[src/rtl/pwr_iso_ctrl.sv]
// pwr_iso_ctrl
// Power/isolation sequencer for one switchable power domain. It drives the
// active-low isolation enable (Ib pins of the IsoAND_TL_1P clamps), the power
// switch enable and the retention save/restore strobes. It guarantees that
// the domain is isolated before power is removed and is un-isolated only
// after the rail is good and retention state has been restored.
//
// Ports:
//   clk          rising-edge clock
//   rst_n        asynchronous active-low reset
//   pd_req       power-down request (level, honoured only in ON)
//   pu_req       power-up request (level, honoured only in OFF)
//   pwr_ack      rail-good status from the power switch (pre-synchronised)
//   iso          active-low isolation enable, 0 = domain outputs clamped low
//   pwr_en       power switch enable, 1 = rail on
//   ret_save     one-cycle retention save strobe
//   ret_restore  one-cycle retention restore strobe
//   busy         high in every state except ON and OFF
//   is_off       high only in OFF
//   err          sticky power-ack timeout flag, cleared only by reset
//
// All outputs come straight from flops: they are decoded from the next state
// and registered, so they change on the same edge as the state register.

module pwr_iso_ctrl #(
  parameter int ISO_SETUP   = 2,
  parameter int ISO_HOLD    = 3,
  parameter int ACK_TIMEOUT = 15,
  parameter int CNT_W       = 4
) (
  input  logic clk,
  input  logic rst_n,
  input  logic pd_req,
  input  logic pu_req,
  input  logic pwr_ack,
  output logic iso,
  output logic pwr_en,
  output logic ret_save,
  output logic ret_restore,
  output logic busy,
  output logic is_off,
  output logic err
);

  typedef enum logic [2:0] {
    S_ON,
    S_ISO_SET,
    S_SAVE,
    S_DN_WAIT,
    S_OFF,
    S_UP_WAIT,
    S_RESTORE,
    S_ISO_REL
  } state_t;

  // The counter is cleared on state entry, so a state that must last N
  // cycles exits when the counter shows N-1. A zero setup/hold still
  // occupies the state for one cycle.
  localparam logic [CNT_W-1:0] SETUP_LAST   = CNT_W'((ISO_SETUP > 0) ? ISO_SETUP - 1 : 0);
  localparam logic [CNT_W-1:0] HOLD_LAST    = CNT_W'((ISO_HOLD  > 0) ? ISO_HOLD  - 1 : 0);
  localparam logic [CNT_W-1:0] TIMEOUT_LAST = CNT_W'((ACK_TIMEOUT > 0) ? ACK_TIMEOUT - 1 : 0);
  localparam logic [CNT_W-1:0] CNT_MAX      = '1;

  state_t           state, state_nxt;
  logic [CNT_W-1:0] cnt, cnt_nxt;
  logic             err_nxt;
  logic             iso_d, pwr_en_d, ret_save_d, ret_restore_d, busy_d, is_off_d;

  always_ff @(posedge clk or negedge rst_n) begin
    if (!rst_n) begin
      state       <= S_UP_WAIT;
      cnt         <= '0;
      err         <= 1'b0;
      iso         <= 1'b0;
      pwr_en      <= 1'b1;
      ret_save    <= 1'b0;
      ret_restore <= 1'b0;
      busy        <= 1'b1;
      is_off      <= 1'b0;
    end else begin
      state       <= state_nxt;
      cnt         <= cnt_nxt;
      err         <= err_nxt;
      iso         <= iso_d;
      pwr_en      <= pwr_en_d;
      ret_save    <= ret_save_d;
      ret_restore <= ret_restore_d;
      busy        <= busy_d;
      is_off      <= is_off_d;
    end
  end

  // A missing ack in DN_WAIT still ends in OFF (rail assumed off, isolation
  // kept); a missing ack in UP_WAIT also falls back to OFF so software can
  // retry, and err records either event.
  always_comb begin
    state_nxt = state;
    err_nxt   = err;
    case (state)
      S_ON:      if (pd_req) state_nxt = S_ISO_SET;
      S_ISO_SET: if (cnt == SETUP_LAST) state_nxt = S_SAVE;
      S_SAVE:    state_nxt = S_DN_WAIT;
      S_DN_WAIT: begin
        if (!pwr_ack) begin
          state_nxt = S_OFF;
        end else if (cnt == TIMEOUT_LAST) begin
          state_nxt = S_OFF;
          err_nxt   = 1'b1;
        end
      end
      S_OFF:     if (pu_req) state_nxt = S_UP_WAIT;
      S_UP_WAIT: begin
        if (pwr_ack) begin
          state_nxt = S_RESTORE;
        end else if (cnt == TIMEOUT_LAST) begin
          state_nxt = S_OFF;
          err_nxt   = 1'b1;
        end
      end
      S_RESTORE: state_nxt = S_ISO_REL;
      S_ISO_REL: if (cnt == HOLD_LAST) state_nxt = S_ON;
      default:   state_nxt = S_UP_WAIT;
    endcase

    if (state_nxt != state) begin
      cnt_nxt = '0;
    end else if (cnt == CNT_MAX) begin
      cnt_nxt = cnt;
    end else begin
      cnt_nxt = cnt + CNT_W'(1);
    end
  end

  // Output decode of the upcoming state. In OFF the switch enable follows
  // err, so after a failed power-up the rail request stays asserted.
  always_comb begin
    iso_d         = 1'b0;
    pwr_en_d      = 1'b1;
    ret_save_d    = 1'b0;
    ret_restore_d = 1'b0;
    busy_d        = 1'b1;
    is_off_d      = 1'b0;
    case (state_nxt)
      S_ON: begin
        iso_d  = 1'b1;
        busy_d = 1'b0;
      end
      S_SAVE:    ret_save_d = 1'b1;
      S_DN_WAIT: pwr_en_d   = 1'b0;
      S_OFF: begin
        pwr_en_d = err_nxt;
        busy_d   = 1'b0;
        is_off_d = 1'b1;
      end
      S_RESTORE: ret_restore_d = 1'b1;
      default: ;
    endcase
  end

endmodule
[config.mk]
export PLATFORM = asap7
export DESIGN_NAME = pwr_iso_ctrl
export DESIGN_NICKNAME = d
export VERILOG_FILES = /design/src/rtl/pwr_iso_ctrl.sv
export SDC_FILE = /design/constraint.sdc
export NUM_CORES = 1
export LEC_CHECK = 0
export CAP_MARGIN = 20
export CORE_ASPECT_RATIO = 1.5
export CORE_UTILIZATION = 35
export CORNER = BC
export CTS_CLUSTER_SIZE = 24
export DETAILED_ROUTE_END_ITERATION = 12
export DONT_BUFFER_PORTS = 1
export HOLD_SLACK_MARGIN = 15.0
export SYNTH_ARGS = -nofsm -noshare
export SYNTH_HDL_FRONTEND = slang
export SYNTH_SLANG_ARGS = --single-unit
[constraint.sdc]
# times in ps, capacitances in fF
create_clock -name clk -period 590 [get_ports clk]
set_clock_uncertainty 20 [all_clocks]
set_input_delay 0 -clock clk [delete_from_list [all_inputs] [get_ports clk]]
set_output_delay 0 -clock clk [all_outputs]
set_load 2 [all_outputs]
== Yosys cells after proc, flatten, opt, wreduce, memory -nomap -nowiden ==
Cells that the tools add are included.
W data, S select, Z words.

* Flip-flop bits (word level): 14
* Output and inout bits: 7
* Memories: 0
* Latch bits: 0
* Input bits: 5
* Bits in writable memories: 0
* Bits in read-only memories: 0
* Word-level logic and storage cells: 50

* Equality and inequality tests: 17
* Multiplexer cells: 20
* Div/mod/pow operators: 0
* Bitwise operators: 0
* Reduce and logical (&&, ||, !) cells: 3
* $add $sub $neg: 1
* Magnitude comparators: 0
* $mul: 0
* Shift operators: 0

{| class="wikitable"
|+ Operator list
! kind !! number
|-
| $pmux W3 S8 || 1
|-
| $mux W3 || 7
|-
| $eq A3 B3 Y1 const B || 6
|-
| $eq A3 B2 Y1 const B || 4
|-
| $eq A4 B4 Y1 const B || 2
|-
| $mux W1 || 8
|-
| $mux W4 || 2
|-
| $logic_not A3 Y1 || 2
|-
| $add A4 B1 Y4 const B || 1
|-
| $eq A4 B1 Y1 const B || 1
|-
| $eq A4 B2 Y1 const B || 1
|-
| $pmux W1 S2 || 2
|-
| $eq A3 B1 Y1 const B || 1
|-
| $ne A3 B3 Y1 || 1
|-
| $ne A2 B2 Y1 const B || 1
|-
| $reduce_or A2 Y1 || 1
|}

== Longest topological paths before layout ==
Gate-level depths: netlist (run 1).

* Depth in word-level cells: 7
* Depth in mapped cells: 6
* Gate-level depth less buffers: 5

== Worst setup path before layout (run 1) ==
Ideal clock, no wire load.

* Kind: register to register
* Start point: reg cnt[1]
* End point: reg pwr_en
* Setup time: 6.2 ps
* Data arrival time: 188.5 ps
* Stages on the path, launching flop included: 7
* Clock period less this slack: 214.7 ps
* Required time: 563.8 ps
* Path slack: 375.3 ps
* Path buffers: 1
* Cells stage by stage: DFFASRHQNx1 INVx1 OR4x1 AO221x1 OA33x2 BUFx6f OA33x2

* Longest elaborated chain between the ends: 6
* Elaborated cells on any way between the ends: 16
* Those cells by class: 5 x eq/ne; 11 x mux

{| class="wikitable"
|+ Ends and longest elaborated chain
! what !! line !! RTL
|-
| start, declared || 65 || <nowiki>logic [CNT_W-1:0] cnt, cnt_nxt;</nowiki>
|-
| start signal, assigned || 82 || <nowiki>cnt <= cnt_nxt;</nowiki>
|-
| $eq A4 B4 Y1 || 106, 115 ||
|-
| $mux W3 || 106, 115 ||
|-
| $mux W3 (on tied branches) || 113, 104 ||
|-
| $pmux W3 S8 (*) || 99 || <nowiki>case (state)</nowiki>
|-
| via state_nxt[0] || 64 || <nowiki>state_t state, state_nxt;</nowiki>
|-
| $eq A3 B3 Y1 or $eq A3 B2 Y1 (tied branches) || 143 || <nowiki>case (state_nxt)</nowiki>
|-
| $pmux W1 S2 (*) || 143 ||
|-
| via pwr_en_d || 67 || <nowiki>logic iso_d, pwr_en_d, ret_save_d, ret_restore_d, busy_d, is_off_d;</nowiki>
|-
| end signal, assigned || 85 || <nowiki>pwr_en <= pwr_en_d;</nowiki>
|-
| end, declared || 37 || <nowiki>output logic pwr_en,</nowiki>
|}

The timed path passes the listed nets; every way through them passes the cells marked *.
A chain may end at the register's enable or synchronous reset.

== Worst setup path in the final report (run 1) ==
* Start point: reg cnt[1]
* End point: reg is_off

* Longest elaborated chain between the ends: 6
* Elaborated cells on any way between the ends: 11
* Those cells by class: 4 x eq/ne; 7 x mux

{| class="wikitable"
|+ Ends and longest elaborated chain
! what !! line !! RTL
|-
| $eq A4 B4 Y1 || 106, 115 ||
|-
| $mux W3 || 106, 115 ||
|-
| $mux W3 (on tied branches) || 113, 104 ||
|-
| $pmux W3 S8 (*) || 99 ||
|-
| $eq A3 B3 Y1 (*) || 143 ||
|-
| $mux W1 (*) || 143 ||
|-
| via is_off_d || 67 ||
|-
| end signal, assigned || 89 || <nowiki>is_off <= is_off_d;</nowiki>
|-
| end, declared || 41 || <nowiki>output logic is_off,</nowiki>
|}

Marks and branches as above.

==> results of run 1 <==
cell usage after synthesis (all sizes together):
library cell | number | area [um2]
INV | 16 | 0.714
AO31 | 2 | 0.467
AND4 | 1 | 0.102
BUF | 4 | 0.481
OR3 | 2 | 0.175
OR2 | 2 | 0.175
AND2 | 2 | 0.175
TIEHI | 1 | 0.0437
OA33 | 2 | 0.292
NOR2 | 4 | 0.350
AOI221 | 1 | 0.204
AOI21 | 2 | 0.233
AOI211 | 1 | 0.175
OA21 | 1 | 0.102
OA211 | 2 | 0.233
DFFASRHQN | 14 | 5.31
AO21 | 6 | 0.525
AND3 | 7 | 0.612
NAND2 | 7 | 0.612
OR4 | 6 | 0.642
AO221 | 2 | 0.292
NOR3 | 1 | 0.160
OAI21 | 2 | 0.233
cell families after synthesis:
| logic type | synth area share, % |
|---|---|
| buffers and inverters | 9.72 |
| DFF | 43.1 |
| AOI/OAI and AO/OA | 22.4 |
| and+or+nand+nor | 24.4 |
| other | 0.355 |
worst max-delay path, cell delays in order (launching register included):
cell and delay [ps]:
DFFASRHQNx1 57, INVx1 16, OR4x1 35, AO221x1 27, OA33x2 26, BUFx2 14
BUFx2 18, AOI211x1 11, BUFx2 16
timing repair:
item,4_1_cts,5_1_grt
hold endpoints to repair,27,0
setup endpoints to repair,0,0
hold buffers,26,0
layout make-up:
| cell class | count | area (um2) | area share, % |
|---|---|---|---|
| multi-input combinational | 53 | 5.76 | 35.6 |
| inverter | 16 | 0.714 | 4.41 |
| timing repair buffer | 26 | 1.90 | 11.7 |
| tap | 52 | 1.52 | 9.36 |
| clock buffer | 4 | 0.394 | 2.43 |
| tie | 14 | 0.612 | 3.78 |
| sequential | 14 | 5.31 | 32.8 |
how the worst max path moves through the flow:
stage | cells after the start | from | slack [ps] | endpoint
3_5_place_dp | 5 | state[2] | 366 | pwr_en
6_report | 8 | cnt[1] | 336 | is_off
3_3_place_gp | 5 | state[2] | 368 | pwr_en
5_1_grt | 8 | state[2] | 329 | is_off
4_1_cts | 8 | cnt[1] | 339 | is_off
2_1_floorplan | 6 | cnt[1] | 375 | pwr_en
stage by stage:
| stage | instances | total power [mW] | util (%) | setup WS (ps) |
|---|---|---|---|---|
| after global placement | 149 | 0.182 | 41.2 | 368 |
| after CTS | 179 | 0.229 | 48.0 | 339 |
| after detailed placement | 149 | 0.182 | 41.2 | 366 |
| final | 179 | 0.229 | 48.0 | 336 |
| after global routing | 179 | 0.238 | 48.0 | 329 |
| after floorplan | 101 | 0.186 | - | 375 |
power groups by stage:
stage / combinational, mW / clock, mW / sequential (mW)
6_report: 0.130 / 0.0259 / 0.0729
3_3_place_gp: 0.109 / 0 / 0.0735
4_1_cts: 0.129 / 0.0265 / 0.0726
2_1_floorplan: 0.124 / 0 / 0.0621
5_1_grt: 0.137 / 0.0272 / 0.0742
3_5_place_dp: 0.109 / 0 / 0.0734
routing by layer:
layer,global-route usage [%],vias to the layer above
M7,0,-
M6,0,0
M5,2.51,0
M4,0.383,6
M3,9.87,39
M2,9.03,481
M1,-,368
registers in the layout, summed over array words and instances, names as in the netlist:
register,cells
ret_restore,1
busy,1
err,1
pwr_en,1
cnt,4
ret_save,1
state,3
is_off,1
iso,1
==> flow_summary.toml, run 1 <==
[outcome]
status = "finished clean"

[worst_setup_path]
r2r_end = "is_off"
path_max_fanout = 5
path_class = "reg2reg"
startpoint_type = "register"
arrival_ps = 252
r2r-start = "cnt[1]"
cp-end-kind = "register"
required_ps = 588
rr_worst_depth = 8
r2r_slack_ps = 336

[sta]
fmax_mhz = 3930
hold_slack_ps = 19.0
hold_violations = 0
setup_tns_ps = 0
worstMarginPinSlew_ps = 77.5
relSlewSlack_pct = 75.8
fin_crit_sh_pct = 43.1
min_period_ps = 254
rsz0062_at_grt = "false"
setup_viol = 0
drv_slew = 0

[route]
highest_layer = "M5"
finalWirelength_um = 218
vias = 894
dr.first_iter.drc_count = 9
dr.pass1.iters = 4
wl_m3_um = 118
wl_m2_um = 76
wire_per_inst_um = 1.22
antenna_left = 0
viasPerCell = 4.99
drc = 0
wl_m4_um = 12

[pwr]
p_comb_share_pct = 56.9
pwr-share-seq_pct = 31.8
irDropWorstVdd_uv = 3080
power_switching_mw = 0.0983
p_leak_nw = 7.05
clockPowerShare_pct = 11.3
power.density_nw_per_um2 = 14100
swShare_pct = 42.9
internal_power_mw = 0.131

[layout]
num_antenna_cells = 0
area_growth_pct = 31.6
nFillCells = 185
nets = 133
fin_area_um2 = 16.2
drive_gt1_share_pct = 34.6
final_cell_mix = "BUFx2 (29), INVx1 (15), DFFASRHQNx1 (14), TIEHIx1 (14)"
layout_commonest_cell = "BUFx2"

[floorplanning]
fp.dieH_um = 9.26
ios = 12
start_util_pct = 36.5
core-area_um2 = 33.7
dieWidth_um = 6.84
die_area_um2 = 63.4
num_rows = 26

[synth]
ys_seq_area_share_pct = 43.1
ys_warn_count = 1
synth_cell_type_count = 27
synth_area_um2 = 12.3
postSynthAreaPerCell_um2 = 0.140
ys_seq_elements = 14
syn_inst = 88

[placed_design]
dpl-instance-area_um2 = 13.9
gp_congestion = 0.486
post-dp-hpwl_um = 158
port_buffers = 0

[clocking]
post_cts_resized = 0
cts_made_buffers = 3
cts_tree = "built"
clkSinkCount = 14
postCtsSetupRepairBufs = 0
root_buffer = "BUFx2"
cts.reportedPaths.clkPinSlew_ps = 19
clock_latency_ps = 31
clk_path_buf_depth = 2
cts-htree-levels = 1

[hold_path]
hold_start = "pd_req"
hold_path_end = "cnt[3]"
hold_depth = 8
hold_class = "in2reg"

[flow_run]
drv_cap = 0

[global_routing]
grt-ovfl-total = 0
grt_use_total_pct = 4.52
grt_pass1_wl_um = 383
grt_pass1_vias = 890
grt_max_degree = 15
Note: power is estimated with default switching activity, not from simulation.
==> inputs of run 2 (changes only) <==
==> constraint.sdc (replaced) <==
# times in ps, capacitances in fF
create_clock -name clk -period 230 [get_ports clk]
set_clock_uncertainty 20 [all_clocks]
set_input_delay 0 -clock clk [delete_from_list [all_inputs] [get_ports clk]]
set_output_delay 0 -clock clk [all_outputs]
set_load 2 [all_outputs]
==> flow_summary.toml, run 2 (synthesis gave the netlist of run 1 again) <==
[layout]
top_regs = "cnt x4, state x3"
post-route-util_pct = 48.9
largest_reg_flops = 4
final_cell_mix = "BUFx2 (26), INVx1 (15), DFFASRHQNx1 (14), TIEHIx1 (14)"
nFillCells = 181
multi_input_area_um2 = 5.76
regArea_um2 = 5.31
layout_commonest_cell = "BUFx2"
area_growth_pct = 34.1
nets = 136
drive_gt1_share_pct = 36.2
regMostFlops = "cnt"
num_antenna_cells = 0

[sta]
drv_slew = 0
worst_slack_ps = 4.81
hold_slack_ps = 18.9
worstMarginPinSlew_ps = 63.7
min_period_ps = 225
hold_violations = 0
fin_crit_sh_pct = 97.9
fmax_mhz = 4440
setup_viol = 0
relSlewSlack_pct = 80.1

[route]
wire_per_inst_um = 1.21
drc = 0
viasPerCell = 5.34
dr.first_iter.drc_count = 14
finalWirelength_um = 220
antenna_left = 0
vias = 972
dr.pass1.iters = 2

[pwr]
swShare_pct = 42.9
clockPowerShare_pct = 11.4
p_leak_nw = 7.33
irDropWorstVdd_uv = 6540
finalPower_mw = 0.594
power.density_nw_per_um2 = 36000
power_switching_mw = 0.255
internal_power_mw = 0.339
p_comb_share_pct = 59.1
pwr-share-seq_pct = 29.5

[flow_run]
drv_cap = 0

[outcome]
status = "finished clean"

[hold_path]
hold_class = "in2reg"

[floorplanning]
start_util_pct = 36.5
num_rows = 26
ios = 12
die_area_um2 = 63.4
core-area_um2 = 33.7
dieWidth_um = 6.84
fp.dieH_um = 9.26

[global_routing]
grt_use_total_pct = 4.52
grt_max_degree = 15
grt-ovfl-total = 0
grt_pass1_vias = 913
grt_pass1_wl_um = 381

[clocking]
post_cts_resized = 0
cts_tree = "built"
root_buffer = "BUFx2"
clkSinkCount = 14
cts.reportedPaths.clkPinSlew_ps = 20
cts-htree-levels = 1
clock_latency_ps = 31
cts_made_buffers = 3
clk_path_buf_depth = 2

[worst_setup_path]
required_ps = 228
arrival_ps = 223
startpoint_type = "register"
slowest_delay_ps = 52
crit_chain = "INVx1 -> OR4x1 -> AO221x1 -> OA33x2 -> BUFx2 -> AOI211x1"
path_max_fanout = 4
slowest_stage = "DFFASRHQNx1"
cp-end-kind = "register"
path_class = "reg2reg"

[placed_design]
port_buffers = 0
post-dp-hpwl_um = 166
place_ws_ps = 12.6
gp_congestion = 0.502
==> run 2: cell types whose count changed in the layout (fill, tap and decap cells not counted), sizes merged <==
cell / previous run / this run
BUF: 30 / 33
==> run 2: final timing paths <==
kind                       startpoint  endpoint  slack (ps)  depth (start not counted)
min                           pwr_ack       err          19                          7
min reg2reg                       err       err          35                          2
max                            cnt[1]    is_off           5                          6
max reg2reg                    cnt[1]    is_off           5                          6
max in group asynchronous       rst_n  state[0]         142                          7
min in group asynchronous       rst_n    is_off          20                          7
==> run 2: final cells by class <==
type,count,share of cell area [%]
clock buffers,4,2.39
inverters,16,4.33
multi-input cells,53,34.9
flip-flops and latches,14,32.2
well taps,52,9.19
tie cells,14,3.71
repair buffers,29,13.3
==> run 2: worst max-delay path, delay by kind of cell, from the launching register on <==
kind,cells,cell delay (ps)
flops,1,52
compound gates,3,68
simple gates,1,37
buf+inv,2,33
==> run 2: through the flow <==
step	instance area, um2	TNS (ps)	std cells
3_5_place_dp	14.3	0	154
5_1_grt	16.5	-0.129	182
2_1_floorplan	12.9	0	101
6_report	16.5	0	182
4_1_cts	16.4	0	181
3_3_place_gp	14.3	0	154
==> run 2: timing repair <==
item                                    4_1_cts  5_1_grt
hold endpoints to repair                     27        0
hold buffers                                 23        0
setup buffers                                 0        1
endpoints found under the setup margin        0        2
==> run 2: power by group through the flow <==
stage / clock network (mW) / logic, mW / registers (mW)
after global placement: 0 / 0.313 / 0.179
after detailed placement: 0 / 0.314 / 0.178
after CTS: 0.0679 / 0.344 / 0.176
after floorplan: 0 / 0.319 / 0.159
final: 0.0676 / 0.351 / 0.175
after global routing: 0.0700 / 0.366 / 0.178
==> run 2: per-layer routing <==
layer	up-vias	wire length (um)	GRT usage, %
M1	374	-	-
M2	539	79	9.20
M3	51	117	9.44
M4	8	13	0.765
M5	0	10	2.51
M6	0	0	0
M7	-	0	0
==> inputs of run 3 (changes only) <==
==> constraint.sdc (replaced) <==
# times in ps, capacitances in fF
create_clock -name clk -period 290 [get_ports clk]
set_clock_uncertainty 20 [all_clocks]
set_input_delay 0 -clock clk [delete_from_list [all_inputs] [get_ports clk]]
set_output_delay 0 -clock clk [all_outputs]
set_load 2 [all_outputs]
==> flow_summary.toml, run 3 (synthesis gave the netlist of run 1 again) <==
[pwr]
finalPower_mw = 0.468
power.density_nw_per_um2 = 28900
p_leak_nw = 7.05
irDropWorstVdd_uv = 6380

[route]
drc = 0
finalWirelength_um = 226
dr.pass1.iters = 2
vias = 925
dr.first_iter.drc_count = 10
antenna_left = 0
wire_per_inst_um = 1.26
viasPerCell = 5.17

[worst_setup_path]
path_delay_family = "compound AO/OA/AOI/OAI gates"
arrival_ps = 252
path_class = "reg2reg"
slowest_stage = "DFFASRHQNx1"
startpoint_type = "register"
crit_chain = "INVx1 -> OR4x1 -> AO221x1 -> OA33x2 -> BUFx2 -> BUFx2 -> AOI211x1 -> BUFx2"
cp-end-kind = "register"
crit_top_cell = "BUFx2"
path_max_fanout = 5
required_ps = 289
slowest_delay_ps = 58
cp_num_buf_inv = 4

[sta]
min_period_ps = 253
setup_viol = 0
drv_slew = 0
setup_tns_ps = 0
fmax_mhz = 3950
hold_violations = 0
rsz0062_at_grt = "false"
worstMarginPinSlew_ps = 78.8
relSlewSlack_pct = 75.4
fin_crit_sh_pct = 87.2

[placed_design]
placed_cells = 149
gp_congestion = 0.486
port_buffers = 0
post-dp-hpwl_um = 160

[layout]
fin_cells = 179
regArea_um2 = 5.31
layout_commonest_cell = "BUFx2"
nets = 133
regMostFlops = "cnt"
nFillCells = 191
final_cell_mix = "BUFx2 (29), INVx1 (15), DFFASRHQNx1 (14), TIEHIx1 (14)"
area_growth_pct = 31.6
num_antenna_cells = 0
largest_reg_flops = 4
top_regs = "cnt x4, state x3"
drive_gt1_share_pct = 34.6
multi_input_area_um2 = 5.76

[clocking]
clk_path_buf_depth = 2
cts_made_buffers = 3
cts.reportedPaths.clkPinSlew_ps = 20
root_buffer = "BUFx2"
clkSinkCount = 14
cts_tree = "built"
post_cts_resized = 0
cts-htree-levels = 1
clock_latency_ps = 31

[global_routing]
grt_use_total_pct = 4.55
grt_pass1_wl_um = 385
grt_pass1_vias = 871
grt_max_degree = 15
grt-ovfl-total = 0

[floorplanning]
die_area_um2 = 63.4
start_util_pct = 36.5
dieWidth_um = 6.84
fp.dieH_um = 9.26
ios = 12
core-area_um2 = 33.7
num_rows = 26

[flow_run]
drv_cap = 0

[outcome]
status = "finished clean"

[hold_path]
hold_class = "in2reg"
run 3: cell count changes in the layout (fill, tap and decap cells not counted):
| cell | previous run | this run |
|---|---|---|
| BUFx2 | 26 | 29 |
| BUFx3 | 6 | 0 |
run 3: final timing paths:
kind,startpoint,end,slack (ps),cells past startpoint
setup / recovery,cnt[1],is_off,37,8
hold / removal,pwr_ack,err,19,7
setup reg to reg,cnt[1],is_off,37,8
hold reg to reg,err,err,34,2
max in group asynchronous,rst_n,state[2],200,7
min in group asynchronous,rst_n,iso,21,7
run 3: layout make-up:
| cell class | instances | share of cell area (%) |
|---|---|---|
| multi-input combinational | 53 | 35.6 |
| tap | 52 | 9.36 |
| tie | 14 | 3.78 |
| sequential | 14 | 32.8 |
| inverter | 16 | 4.41 |
| clock buffer | 4 | 2.43 |
| timing repair buffer | 26 | 11.7 |
run 3: report_power, final:
group          internal (mW)  switching (mW)  leakage, nW
Sequential             0.103          0.0457         1.56
Clock                 0.0294          0.0239        0.283
Combinational          0.133           0.132         5.21
run 3: what timing repair did:
item | 4_1_cts | 5_1_grt
hold endpoints to repair | 27 | 0
setup buffers | 0 | 0
hold buffers | 26 | 0
run 3: tightest hold or removal path, cell delays in order:
cell and delay [ps]:
BUFx2 10, BUFx2 11, BUFx2 11, BUFx2 12, OR4x1 16, NAND2x1 9, AO21x1 15
run 3: routing by layer:
metal	up-vias	routed length (um)	GRT usage, %
M7	-	0	0
M6	0	0	0
M5	0	9	2.45
M4	10	14	0.765
M3	43	122	9.87
M2	504	80	8.92
M1	368	-	-
run 3: through the flow:
stage	worst slack (ps)	hold WS [ps]	area [um2]	utilization, %
after global routing	30.2	20.4	16.2	48.0
after CTS	38.5	18.5	16.2	48.0
after floorplan	75.3	-45.8	12.9	-
after detailed placement	66.2	-42.4	13.9	41.2
after global placement	67.7	-43.2	13.9	41.2
final	37.0	19.0	16.2	48.0
